**config.mk**
```make
export PLATFORM = ihp-sg13g2
export DESIGN_NAME = tx_axis_frame_arbiter
export DESIGN_NICKNAME = d
export VERILOG_FILES = /design/src/rtl/tx_axis_frame_arbiter.sv
export SDC_FILE = /design/constraint.sdc
export NUM_CORES = 1
export LEC_CHECK = 0
export BUFFER_PORTS_ARGS = -buffer_cell sg13g2_buf_4
export CAP_MARGIN = 10
export CORE_AREA = 24 24 169 172
export CTS_CLUSTER_SIZE = 7
export DETAILED_ROUTE_END_ITERATION = 8
export DIE_AREA = 0 0 193 196
export PLACE_DENSITY = 0.72
export SETUP_SLACK_MARGIN = 0.02
export SYNTH_ARGS = -nofsm -noshare
export SYNTH_HDL_FRONTEND = slang
export SYNTH_SLANG_ARGS = --single-unit
export TNS_END_PERCENT = 30
```
**constraint.sdc**
```tcl
create_clock -name i_clk -period 1.2 [get_ports i_clk]
set_input_delay 0.12 -clock i_clk [delete_from_list [all_inputs] [get_ports i_clk]]
set_output_delay 0.12 -clock i_clk [all_outputs]
set_load 0.02 [all_outputs]
```
**src/rtl/tx_axis_frame_arbiter.sv**
```systemverilog
// tx_axis_frame_arbiter
// Frame-level round-robin arbiter that feeds the single AXI-Stream input of
// tx_mac from NUM_PORTS frame sources. One source owns the output for a whole
// frame. The output is registered through a two-entry skid buffer, so every
// ready path is cut by a register.
module tx_axis_frame_arbiter #(
    parameter int DATA_WIDTH = 32,
    parameter int KEEP_WIDTH = DATA_WIDTH / 8,
    parameter int NUM_PORTS  = 4
) (
    input  logic                            i_clk,
    input  logic                            i_reset,
    input  logic [NUM_PORTS-1:0]            i_port_en,
    input  logic [NUM_PORTS*DATA_WIDTH-1:0] s_axis_tdata,
    input  logic [NUM_PORTS*KEEP_WIDTH-1:0] s_axis_tkeep,
    input  logic [NUM_PORTS-1:0]            s_axis_tvalid,
    input  logic [NUM_PORTS-1:0]            s_axis_tlast,
    output logic [NUM_PORTS-1:0]            s_axis_trdy,
    output logic [DATA_WIDTH-1:0]           m_axis_tdata,
    output logic [KEEP_WIDTH-1:0]           m_axis_tkeep,
    output logic                            m_axis_tvalid,
    output logic                            m_axis_tlast,
    input  logic                            m_axis_trdy,
    output logic [NUM_PORTS-1:0]            o_grant,
    output logic                            o_frame_done
);

    localparam int          IDXW = $clog2(NUM_PORTS);
    localparam int unsigned NP   = NUM_PORTS;

    localparam logic [0:0] ST_ARB = 1'b0;
    localparam logic [0:0] ST_FWD = 1'b1;

    logic [0:0]            state_q, state_d;
    logic [NUM_PORTS-1:0]  grant_q, grant_d;
    logic [NUM_PORTS-1:0]  trdy_q, trdy_d;
    logic [IDXW-1:0]       gidx_q, gidx_d;
    logic [IDXW-1:0]       last_q, last_d;
    logic                  done_q, done_d;

    logic                  out_valid_q, out_valid_d;
    logic [DATA_WIDTH-1:0] out_data_q, out_data_d;
    logic [KEEP_WIDTH-1:0] out_keep_q, out_keep_d;
    logic                  out_last_q, out_last_d;

    logic                  skid_valid_q, skid_valid_d;
    logic [DATA_WIDTH-1:0] skid_data_q, skid_data_d;
    logic [KEEP_WIDTH-1:0] skid_keep_q, skid_keep_d;
    logic                  skid_last_q, skid_last_d;

    logic [NUM_PORTS-1:0]  req;
    logic                  acc;
    logic                  pick_found;
    logic [IDXW-1:0]       pick_idx;
    logic [DATA_WIDTH-1:0] beat_data;
    logic [KEEP_WIDTH-1:0] beat_keep;
    logic                  beat_last;

    assign req = s_axis_tvalid & i_port_en;
    // trdy_q is only ever non-zero on the granted port, so this is the handshake.
    assign acc = |(s_axis_tvalid & trdy_q);

    // Select the beat presented by the granted port.
    always_comb begin
        beat_data = '0;
        beat_keep = '0;
        beat_last = 1'b0;
        for (int unsigned p = 0; p < NP; p++) begin
            if (grant_q[p]) begin
                beat_data = s_axis_tdata[p*DATA_WIDTH +: DATA_WIDTH];
                beat_keep = s_axis_tkeep[p*KEEP_WIDTH +: KEEP_WIDTH];
                beat_last = s_axis_tlast[p];
            end
        end
    end

    // Round-robin pick: first requester after the last granted port, with wrap.
    always_comb begin
        int unsigned     cand;
        logic [IDXW-1:0] cidx;
        cand       = 0;
        cidx       = '0;
        pick_found = 1'b0;
        pick_idx   = '0;
        for (int unsigned i = 0; i < NP; i++) begin
            cand = (32'(last_q) + 32'd1 + i) % NP;
            cidx = cand[IDXW-1:0];
            if (!pick_found && req[cidx]) begin
                pick_found = 1'b1;
                pick_idx   = cidx;
            end
        end
    end

    // Frame ownership: grant on a pick, release once the tlast beat is taken.
    always_comb begin
        state_d = state_q;
        grant_d = grant_q;
        gidx_d  = gidx_q;
        last_d  = last_q;
        done_d  = 1'b0;
        case (state_q)
            ST_ARB: begin
                if (pick_found) begin
                    state_d           = ST_FWD;
                    grant_d           = '0;
                    grant_d[pick_idx] = 1'b1;
                    gidx_d            = pick_idx;
                end
            end
            default: begin
                if (acc && beat_last) begin
                    state_d = ST_ARB;
                    grant_d = '0;
                    last_d  = gidx_q;
                    done_d  = 1'b1;
                end
            end
        endcase
    end

    // Skid buffer: the output register refills from skid first, then from the
    // input. trdy is registered from the next skid state, so a beat can only
    // arrive while skid is empty and at most two beats are ever held.
    always_comb begin
        out_valid_d  = out_valid_q;
        out_data_d   = out_data_q;
        out_keep_d   = out_keep_q;
        out_last_d   = out_last_q;
        skid_valid_d = skid_valid_q;
        skid_data_d  = skid_data_q;
        skid_keep_d  = skid_keep_q;
        skid_last_d  = skid_last_q;
        if (!out_valid_q || m_axis_trdy) begin
            if (skid_valid_q) begin
                out_valid_d  = 1'b1;
                out_data_d   = skid_data_q;
                out_keep_d   = skid_keep_q;
                out_last_d   = skid_last_q;
                skid_valid_d = 1'b0;
            end else if (acc) begin
                out_valid_d = 1'b1;
                out_data_d  = beat_data;
                out_keep_d  = beat_keep;
                out_last_d  = beat_last;
            end else begin
                out_valid_d = 1'b0;
            end
        end else if (acc) begin
            skid_valid_d = 1'b1;
            skid_data_d  = beat_data;
            skid_keep_d  = beat_keep;
            skid_last_d  = beat_last;
        end
        trdy_d = (state_d == ST_FWD && !skid_valid_d) ? grant_d : '0;
    end

    // State registers with synchronous reset.
    always_ff @(posedge i_clk) begin
        if (i_reset) begin
            state_q      <= ST_ARB;
            grant_q      <= '0;
            trdy_q       <= '0;
            gidx_q       <= '0;
            last_q       <= IDXW'(NUM_PORTS - 1);
            done_q       <= 1'b0;
            out_valid_q  <= 1'b0;
            out_data_q   <= '0;
            out_keep_q   <= '0;
            out_last_q   <= 1'b0;
            skid_valid_q <= 1'b0;
            skid_data_q  <= '0;
            skid_keep_q  <= '0;
            skid_last_q  <= 1'b0;
        end else begin
            state_q      <= state_d;
            grant_q      <= grant_d;
            trdy_q       <= trdy_d;
            gidx_q       <= gidx_d;
            last_q       <= last_d;
            done_q       <= done_d;
            out_valid_q  <= out_valid_d;
            out_data_q   <= out_data_d;
            out_keep_q   <= out_keep_d;
            out_last_q   <= out_last_d;
            skid_valid_q <= skid_valid_d;
            skid_data_q  <= skid_data_d;
            skid_keep_q  <= skid_keep_d;
            skid_last_q  <= skid_last_d;
        end
    end

    assign s_axis_trdy   = trdy_q;
    assign m_axis_tdata  = out_data_q;
    assign m_axis_tkeep  = out_keep_q;
    assign m_axis_tvalid = out_valid_q;
    assign m_axis_tlast  = out_last_q;
    assign o_grant       = grant_q;
    assign o_frame_done  = done_q;

endmodule

```
==> results by group, run 1 <==
Layout
  • Post-Layout Cell Count: 999
  • Share of post-route cells with drive strength above 1: 0.296
  • Most common cell after layout, fill and taps aside: buf_4
  • Fin nets: 1154
  • Final core utilization: 0.684
  • Most frequent cells in the layout: 219 x buf_4, 116 x o21ai_1, 110 x a21oi_1, 90 x tiehi, 83 x dfrbpq_1
  • Area Growth Syn to Fin: 54.0%
  • Diode count: 0

Routing
  • Metal3 WL: 12000 µm
  • WL Metal2: 14600 µm
  • Final ANT Viol Nets: 0
  • # DRC: 0
  • Via/cell ratio: 5.54
  • Wirelength per Cell: 27.1 µm
  • Metal4 WL: 476 µm
  • Initial DRC Count: 400
  • First-pass DRT Iterations: 4
  • Via Count: 5534
  • Routed WL: 27100 µm

Global routing
  • GRT overflow: 0
  • Vias in the first global route: 5748
  • Initial antenna violation count: 0
  • Global-route wire length before repair: 40600 µm
  • Total global-route track usage: 0.0956
  • Largest net degree at the start of global routing: 17

Worst setup path
  • Slowest CP cell: dfrbpq_2
  • CP endpoint kind: flop
  • Crit-path max FO: 8
  • CP Class: reg2reg
  • Startpoint types: flop
  • Max incr delay on CP: 0.19 ns
  • CP Cell Sequence: a22oi_1 -> nand2_2 -> buf_1 -> nand2_1 -> buf_4 -> buf_4 -> nand2_1 -> a21oi_1
  • Critical path required time: 1.36 ns
  • CP arrival: 1.37 ns
  • Critical path's top delay family: buffers and inverters
  • Critical Path Start: s_axis_trdy[2]
  • RR Startpoint: s_axis_trdy[2]
  • Worst path bufs/invs: 3

CTS
  • H-Tree Depth: 4
  • Skew-Pair Late Insertion Delay: 0.30 ns
  • CTS Sinks: 90
  • Root cell of the clock tree: buf_8
  • CTS tree: done
  • CTS Buffer Depth: 2
  • CTS Buf Count: 17
  • Hold_buf cts: 0
  • Worst-path clk slew: 0.03 ns

Place
  • Placed cells: 970
  • Dpl ws: -0.0693 ns
  • RePlAce Congestion: 0.601
  • PortBufs: 205
  • Post-DP HPWL: 22700 µm

Power and ir drop
  • Share of power burned in registers: 0.505
  • Gate power share: 0.156
  • Switching share of power: 0.191
  • Pint: 6.98 mW
  • Clock power frac: 0.340
  • Sw Pwr: 1.65 mW
  • Pwr per Cell Area: 606 nW/µm²
  • Lkg Pwr: 523 nW
  • VDD IR max: 10.3 mV

Status
  • Status: complete, but fails checks
  • Failing checks: max-fanout violations, negative setup slack

STA
  • Hold Slack: 0.123 ns
  • Least-Margin Pin Slew: 0.218 ns
  • Final worst path period share: 1.01
  • Final Critical Period: 1.21 ns
  • F_max: 825 MHz
  • Rel. slew slack: 0.913
  • Final hold violation count: 0
  • Final Max Tran Viols: 0
  • TNS Setup: -0.0161 ns
  • Setup-violating endpoint count in the final report: 2
  • Clock Skew: 0.00597 ns
  • RSZ-0062 raised after global routing: true
  • Final worst slack: -0.0115 ns
  • Max-fanout violation count: 1

Die
  • # Taps: 0
  • Die height: 196 µm
  • Core area: 20800 µm²
  • Starting Density: 0.444
  • IO Count: 206
  • Die W: 193 µm
  • Die ar.: 37800 µm²
  • Num rows: 38

Flow run
  • MaxCap Viol Count: 0

Worst hold path
  • Hold path start: i_reset
  • Worst Hold Class: in2reg

Synth
  • Sequential share of the synthesized area: 0.477
  • Mapped Area: 9240 µm²
  • Ys flop type: dfrbpq_1
  • Yosys cell types: 24
  • Syn Inst Count: 635
  • Area contributors post-synth: dfrbpq_1 48%, o21ai_1 11%, a21oi_1 11%
  • Syn avg cell area: 14.6 µm²
  • Area leader, netlist: dfrbpq_1
  • Register bit total from synthesis: 90
  • Synth top area share: 0.477
  • Syn. warnings: 1
stage by stage:
step	power (mW)	instance area, µm²
after floorplan	4.96	9890
after global placement	5.65	13300
after detailed placement	5.68	13300
after CTS	8.64	14100
after global routing	8.93	14200
final	8.63	14200
per-layer routing:
metal / vias up / GRT usage / part of all wire
Metal5: - / 0 / 0
Metal4: 0 / 0 / 0.018
Metal3: 113 / 0.148 / 0.44
Metal2: 2499 / 0.243 / 0.54
Metal1: 2922 / - / -
worst paths after layout:
kind	endpoint	slack (ns)	depth (start not counted)
max	skid_data_q[17]	-0.01	8
min	skid_data_q[2]	0.12	3
max reg2reg	skid_data_q[17]	-0.01	8
min reg2reg	skid_data_q[12]	0.29	2
synthesized netlist by cell type, types with 2 or more instances:
cell type and n:
nor3_1 2, nand3_1 4, nand3b_1 2, and2_1 11
buf_4 2, dfrbpq_1 90, nor2_1 22, buf_1 28
nand2b_1 74, o21ai_1 116, a21oi_1 115, nor2b_1 4
inv_1 6, buf_2 24, nand2_1 81, buf_8 2
a22oi_1 45
worst register-to-register path, stage by stage, from the launching register on:
cell      delay, ns
dfrbpq_2       0.19
a22oi_1        0.16
nand2_2        0.13
buf_1          0.10
nand2_1        0.08
buf_4          0.14
buf_4          0.12
nand2_1        0.07
a21oi_1        0.10
cell type report:
class | count | area [µm²]
clock buffer | 17 | 749
clock inverter | 6 | 32.7
fill | 1031 | 6590
inverter | 6 | 32.7
multi-input combinational | 482 | 4350
sequential | 90 | 4420
tie | 90 | 653
timing repair buffer | 308 | 4000
state kept, by name (all words and copies together) (netlist names), 2 cells and up:
| register | count |
|---|---|
| s_axis_trdy | 4 |
| o_grant | 4 |
| m_axis_tkeep | 4 |
| m_axis_tdata | 32 |
| skid_keep_q | 4 |
| gidx_q | 2 |
| skid_data_q | 32 |
| last_q | 2 |
cells by family after synthesis:
kind of cell	Yosys count	synth area share
other cells	1	0.000785
compound gates	276	0.280
flops	90	0.477
simple gates	205	0.183
buf+inv	62	0.0573
mux	1	0.00196
power by group through the flow:
stage	clock (mW)	combinational [mW]	sequential, mW
global route	3.10	1.47	4.37
global placement	0	1.27	4.38
CTS	2.98	1.31	4.35
floorplan	0	0.512	4.45
detailed placement	0	1.30	4.39
finish	2.93	1.34	4.35
repair_timing:
action | in CTS | in global routing
gates resized for setup | 10 | 38
setup buffers | 1 | 5
setup endpoints to repair | 31 | 70
pin swaps | 2 | 16
No activity file was read; power rests on OpenSTA's default activity.
==> run 2: changes to the inputs <==
--- a/config.mk
+++ b/config.mk
@@ -13,6 +13,7 @@
 export DIE_AREA = 0 0 193 196
 export PLACE_DENSITY = 0.72
 export SETUP_SLACK_MARGIN = 0.02
+export SKIP_CTS_REPAIR_TIMING = 1
 export SYNTH_ARGS = -nofsm -noshare
 export SYNTH_HDL_FRONTEND = slang
 export SYNTH_SLANG_ARGS = --single-unit
==> run 2 against run 1 <==
Against the previous run: the run still ends with max-fanout violations, negative setup slack unresolved; clock power barely moved; highest routed layer unchanged; combinational power barely moved; sequential power barely moved; first-iteration DRC count fell by 2.5%; die area did not move; sequential cell count did not move; via count fell by 0.11%.
==> results by group, run 2 (synthesis gave the netlist of run 1 again) <==
Status
  • Status: complete, but fails checks
  • Failing checks: max-fanout violations, negative setup slack

CTS
  • CTS tree: done
  • H-Tree Depth: 4 (unchanged)
  • CTS Sinks: 90 (unchanged)
  • Worst-path clk slew: 0.03 ns (about the same)
  • Root cell of the clock tree: buf_8
  • CTS Buffer Depth: 2 (unchanged)
  • CTS Buf Count: 17 (unchanged)
  • Skew-Pair Late Insertion Delay: 0.30 ns (about the same)

Power and ir drop
  • Switching share of power: 0.191 (-0.000520)
  • Pint: 6.97 mW (about the same)
  • Share of power burned in registers: 0.505 (about the same)
  • Clock power frac: 0.339 (about the same)
  • Pwr per Cell Area: 607 nW/µm² (about the same)
  • Gate power share: 0.156 (about the same)
  • VDD IR max: 9.13 mV (-12%)
  • Pwr Total: 8.62 mW (-0.15%)
  • Sw Pwr: 1.64 mW (-0.42%)
  • Lkg Pwr: 524 nW (+0.26%)

STA
  • Setup-violating endpoint count in the final report: 2 (unchanged)
  • Least-Margin Pin Slew: 0.211 ns (-0.00760 ns)
  • F_max: 829 MHz (+0.40%)
  • Max-fanout violation count: 1 (unchanged)
  • Final worst slack: -0.00658 ns (+0.00488 ns)
  • TNS Setup: -0.00921 ns (+0.00691 ns)
  • Final hold violation count: 0 (unchanged)
  • Hold Slack: 0.130 ns (+0.00625 ns)
  • Final Critical Period: 1.21 ns (-0.00488 ns)
  • Final Max Tran Viols: 0 (unchanged)
  • Clock Skew: 0.00608 ns (+0.000113 ns)
  • Rel. slew slack: 0.916 (+0.00303)
  • RSZ-0062 raised after global routing: true
  • Final worst path period share: 1.01 (-0.00407)

Die
  • # Taps: 0 (unchanged)
  • Die height: 196 µm (unchanged)
  • Die W: 193 µm (unchanged)
  • Die ar.: 37800 µm² (unchanged)
  • Num rows: 38 (unchanged)
  • Starting Density: 0.444 (unchanged)
  • IO Count: 206 (unchanged)
  • Core area: 20800 µm² (unchanged)

Routing
  • Routed WL: 27100 µm (-0.14%)
  • Wirelength per Cell: 27.1 µm (about the same)
  • First-pass DRT Iterations: 4 (unchanged)
  • Final ANT Viol Nets: 0 (unchanged)
  • Metal4 WL: 667 µm (+40%)
  • Via Count: 5528 (-0.11%)
  • Via/cell ratio: 5.54 (about the same)
  • Metal3 WL: 11900 µm (-0.52%)
  • Initial DRC Count: 390 (-2.5%)
  • # DRC: 0 (unchanged)
  • WL Metal2: 14400 µm (-1.1%)

Place
  • RePlAce Congestion: 0.601 (unchanged)
  • Post-DP HPWL: 22700 µm (unchanged)
  • Placed Area: 13300 µm² (unchanged)
  • PortBufs: 205 (unchanged)

Worst setup path
  • Worst Setup EP: m_axis_tdata[25]
  • Reg2Reg Setup Slack: -0.007 ns (about the same)
  • CP Cell Sequence: a22oi_1 -> nand2_2 -> nor2_2 -> nor2_2 -> buf_2 -> buf_2 -> o21ai_1 -> a21oi_1
  • FF-to-FF End: m_axis_tdata[25]
  • Depth of the most critical reg-to-reg path: 8 (unchanged)
  • Startpoint types: flop
  • Slowest CP cell: dfrbpq_1
  • CP endpoint kind: flop
  • CP arrival: 1.38 ns (about the same)
  • Critical Path Start: s_axis_trdy[3]
  • CP Class: reg2reg
  • Crit-path max FO: 6 (-2)
  • Critical path required time: 1.38 ns (+0.02 ns)
  • RR Startpoint: s_axis_trdy[3]
  • Max incr delay on CP: 0.19 ns (about the same)

Global routing
  • GRT overflow: 0 (unchanged)
  • Global-route wire length before repair: 40600 µm (about the same)
  • Vias in the first global route: 5756 (+0.14%)
  • Initial antenna violation count: 0 (unchanged)
  • Total global-route track usage: 0.0955 (about the same)
  • Largest net degree at the start of global routing: 17 (unchanged)

Layout
  • Share of post-route cells with drive strength above 1: 0.291 (-0.00572)
  • Most common cell after layout, fill and taps aside: buf_4
  • Fin nets: 1153 (-0.087%)
  • Most frequent cells in the layout: 219 x buf_4, 116 x o21ai_1, 109 x a21oi_1, 90 x tiehi, 87 x dfrbpq_1
  • Area Growth Syn to Fin: 53.6%
  • Final Instance Area: 14200 µm² (-0.22%)
  • Diode count: 0 (unchanged)

Flow run
  • MaxCap Viol Count: 0 (unchanged)

Worst hold path
  • Worst Hold Class: in2reg
[run 2: worst max-delay path: cells and delay by family (launching register included)]
kind / cells / cell delay, ns
compound gates: 3 / 0.36
simple gates: 3 / 0.30
buf+inv: 2 / 0.24
flops: 1 / 0.19
[run 2: cell type report]
| type | instances | area [µm²] |
|---|---|---|
| fillers | 1032 | 6620 |
| clock inverters | 6 | 32.7 |
| repair buffers | 307 | 3970 |
| flip-flops and latches | 90 | 4410 |
| multi-input cells | 482 | 4350 |
| tie cells | 90 | 653 |
| inverters | 6 | 32.7 |
| clock buffers | 17 | 749 |
[run 2: how the worst min path moves through the flow]
stage	start	endpoint	cells past startpoint
after floorplan	skid_data_q[0]	skid_data_q[0]	2
after global placement	skid_data_q[13]	skid_data_q[13]	2
after detailed placement	skid_data_q[12]	skid_data_q[12]	2
after CTS	s_axis_tdata[64]	skid_data_q[0]	5
after global routing	i_reset	m_axis_tdata[13]	4
final	i_reset	skid_data_q[3]	3
[run 2: routing by layer]
metal / vias up / global-route usage / share of wire
Metal2: 2472 / 0.243 / 0.53
Metal3: 135 / 0.148 / 0.44
Metal1: 2921 / - / -
Metal4: 0 / 0 / 0.025
Metal5: - / 0 / 0
[run 2: per-stage QoR]
step	instances	setup WS (ns)	utilization
final	998	-0.00658	0.682
after global routing	998	-0.0856	0.682
after CTS	993	-0.101	0.674
after detailed placement	970	-0.0693	0.637
after global placement	970	-0.00509	0.637
after floorplan	724	0.0407	-
[run 2: power by group through the flow]
stage	logic (mW)	registers, mW	clock network [mW]
final	1.34	4.35	2.92
after global routing	1.46	4.36	3.10
after CTS	1.31	4.35	2.98
after detailed placement	1.30	4.39	0
after global placement	1.27	4.38	0
after floorplan	0.512	4.45	0
==> run 3: changes to the inputs <==
--- a/config.mk
+++ b/config.mk
@@ -7,11 +7,11 @@
 export LEC_CHECK = 0
 export BUFFER_PORTS_ARGS = -buffer_cell sg13g2_buf_4
 export CAP_MARGIN = 10
-export CORE_AREA = 24 24 169 172
+export CORE_AREA = 24 24 156 185
 export CTS_CLUSTER_SIZE = 7
 export DETAILED_ROUTE_END_ITERATION = 8
-export DIE_AREA = 0 0 193 196
-export PLACE_DENSITY = 0.72
+export DIE_AREA = 0 0 180 209
+export PLACE_DENSITY = 0.73
 export SETUP_SLACK_MARGIN = 0.02
 export SKIP_CTS_REPAIR_TIMING = 1
 export SYNTH_ARGS = -nofsm -noshare
==> run 3 against run 2 <==
Against the previous run: largest cell class unchanged; clock-buffer cell count unchanged; the run ends with max-fanout violations unresolved; sequential power about the same; core utilization increased by 1.0 points; setup slack improved by 0.029 ns; hold slack improved by 0.0044 ns; register-to-register slack improved by 0.03 ns; die area decreased by 0.55%; non-clock buffer count decreased by 10; critical endpoint is now m_axis_tdata[14]; sequential cell count unchanged; sequential share of layout area increased by 0.058 points; design area decreased by 0.27%.
==> results by group, run 3 (synthesis gave the netlist of run 1 again) <==
Status
  • Status: complete, but fails checks
  • Failing checks: max-fanout violations

Die
  • Core area: 20500 µm² (-1.8%)
  • # Taps: 0 (unchanged)
  • Num rows: 41 (+7.9%)
  • Die height: 209 µm (+6.6%)
  • IO Count: 206 (unchanged)
  • Starting Density: 0.452 (+0.00791)
  • Die ar.: 37600 µm² (-0.55%)
  • Die W: 180 µm (-6.7%)

Layout
  • Post-Layout Cell Count: 988 (-1.0%)
  • Most common cell after layout, fill and taps aside: buf_4
  • Fin nets: 1143 (-0.87%)
  • Register area: 4410 µm² (about the same)
  • # fillers: 1000 (-3.1%)
  • Multi-input gate area: 4360 µm² (+0.29%)
  • Share of post-route cells with drive strength above 1: 0.293 (+0.00193)
  • Most frequent cells in the layout: 217 x buf_4, 116 x o21ai_1, 106 x a21oi_1, 90 x tiehi, 89 x dfrbpq_1
  • Diode count: 0 (unchanged)
  • Area Growth Syn to Fin: 53.2%

Worst setup path
  • CP arrival: 1.35 ns (-0.03 ns)
  • Critical path required time: 1.37 ns (about the same)
  • Slowest CP cell: dfrbpq_1
  • RR Startpoint: o_grant[2]
  • Worst path bufs/invs: 3 (+1)
  • CP Cell Sequence: nor2_1 -> buf_4 -> buf_8 -> buf_2 -> a21oi_1 -> o21ai_1 -> a21oi_1
  • CP Class: reg2reg
  • Max incr delay on CP: 0.20 ns (about the same)
  • Crit-path max FO: 8 (+2)
  • Startpoint types: flop
  • Critical path's top delay family: compound AO/OA/AOI/OAI gates
  • Most used cell, CP: a21oi_1
  • Critical Path Start: o_grant[2]
  • CP endpoint kind: flop

Power and ir drop
  • Sw Pwr: 1.65 mW (+0.25%)
  • Pint: 6.96 mW (-0.17%)
  • Pwr per Cell Area: 608 nW/µm² (+0.18%)
  • Gate power share: 0.154 (-0.002)
  • Share of power burned in registers: 0.505 (about the same)
  • Switching share of power: 0.191 (+0.000655)
  • VDD IR max: 6.64 mV (-27%)
  • Lkg Pwr: 507 nW (-3.3%)
  • Clock power frac: 0.341 (+0.002)

Global routing
  • GRT overflow: 0 (unchanged)
  • GRT Metal3 Usage: 0.136 (-0.0125)
  • Largest net degree at the start of global routing: 17 (unchanged)
  • Initial antenna violation count: 0 (unchanged)
  • GRT Max-Usage Layer: Metal2
  • Metal2 GRT Util: 0.260 (+0.0168)
  • Global-route wire length before repair: 41200 µm (+1.6%)
  • Vias in the first global route: 5806 (+0.87%)
  • Metal4 Use GR: 0.00222 (+0.00222)
  • Total global-route track usage: 0.0959 (+0.000358)

CTS
  • Root cell of the clock tree: buf_8
  • CTS tree: done
  • Worst-path clk slew: 0.03 ns (about the same)
  • CTS Buf Count: 17 (unchanged)
  • Skew-Pair Late Insertion Delay: 0.29 ns (about the same)
  • CTS Sinks: 90 (unchanged)
  • H-Tree Depth: 4 (unchanged)
  • CTS Buffer Depth: 2 (unchanged)

Place
  • Placed cells: 964 (-0.62%)
  • Post-DP HPWL: 23400 µm (+2.7%)
  • PortBufs: 205 (unchanged)
  • RePlAce Congestion: 0.597 (-0.65%)

Routing
  • Routed WL: 27500 µm (+1.8%)
  • Wirelength per Cell: 27.9 µm (+2.8%)
  • Via Count: 5609 (+1.5%)
  • # DRC: 0 (unchanged)
  • Final ANT Viol Nets: 0 (unchanged)
  • First-pass DRT Iterations: 4 (unchanged)
  • Initial DRC Count: 385 (-1.3%)
  • Via/cell ratio: 5.68 (+2.5%)

STA
  • Hold Slack: 0.134 ns (+0.00443 ns)
  • Final Critical Period: 1.18 ns (-0.0292 ns)
  • Final worst path period share: 0.981 (-0.0243)
  • Final hold violation count: 0 (unchanged)
  • Clock Skew: 0.00316 ns (-0.00293 ns)
  • Least-Margin Pin Slew: 0.262 ns (+0.0517 ns)
  • F_max: 849 MHz (+2.5%)
  • Setup-violating endpoint count in the final report: 0 (-2)
  • Final Max Tran Viols: 0 (unchanged)
  • Max-fanout violation count: 1 (unchanged)
  • Rel. slew slack: 0.895 (-0.0206)
  • RSZ-0062 raised after global routing: true

Worst hold path
  • Worst Hold Class: in2reg
  • Hold path start: m_axis_trdy

Flow run
  • MaxCap Viol Count: 0 (unchanged)
==> run 3: final timing paths <==
| kind | endpoint | slack (ns) | cells after the start |
|---|---|---|---|
| max | m_axis_tdata[14] | 0.02 | 7 |
| min reg2reg | skid_data_q[31] | 0.29 | 2 |
| max reg2reg | m_axis_tdata[14] | 0.02 | 7 |
| min | skid_valid_q | 0.13 | 4 |
==> run 3: worst min-delay path, stage by stage <==
cell and delay (ns):
buf_4 0.06, nor2b_1 0.08, o21ai_1 0.09, nor2_1 0.04
==> run 3: final cells by class <==
class | count | share of cell area
Sequential cell | 90 | 0.311
Clock buffer | 17 | 0.0529
Clock inverter | 6 | 0.00231
Multi-Input combinational cell | 482 | 0.308
Inverter | 6 | 0.00231
Tie cell | 90 | 0.0461
Timing Repair Buffer | 297 | 0.277
==> run 3: power groups by stage <==
stage | sequential, mW | combinational (mW) | clock (mW)
global placement | 4.38 | 1.26 | 0
finish | 4.35 | 1.33 | 2.93
global route | 4.36 | 1.44 | 3.07
detailed placement | 4.38 | 1.28 | 0
floorplan | 4.45 | 0.512 | 0
CTS | 4.35 | 1.29 | 2.97
==> run 3: through the flow <==
step / total power [mW] / setup WS [ns] / instance area, µm² / TNS [ns] / util
4_1_cts: 8.61 / -0.0401 / 14000 / -0.356 / 0.683
3_5_place_dp: 5.67 / -0.0204 / 13200 / -0.0736 / 0.645
3_3_place_gp: 5.64 / -0.000347 / 13200 / -0.000347 / 0.645
5_1_grt: 8.87 / -0.0265 / 14200 / -0.127 / 0.692
6_report: 8.61 / 0.0226 / 14200 / 0 / 0.692
2_1_floorplan: 4.96 / 0.0407 / 9890 / 0 / -
==> run 3: per-layer routing <==
layer	routed length [µm]	vias to the layer above
Metal5	0	-
Metal3	10700	124
Metal2	16100	2588
Metal4	740	0
Metal1	-	2897
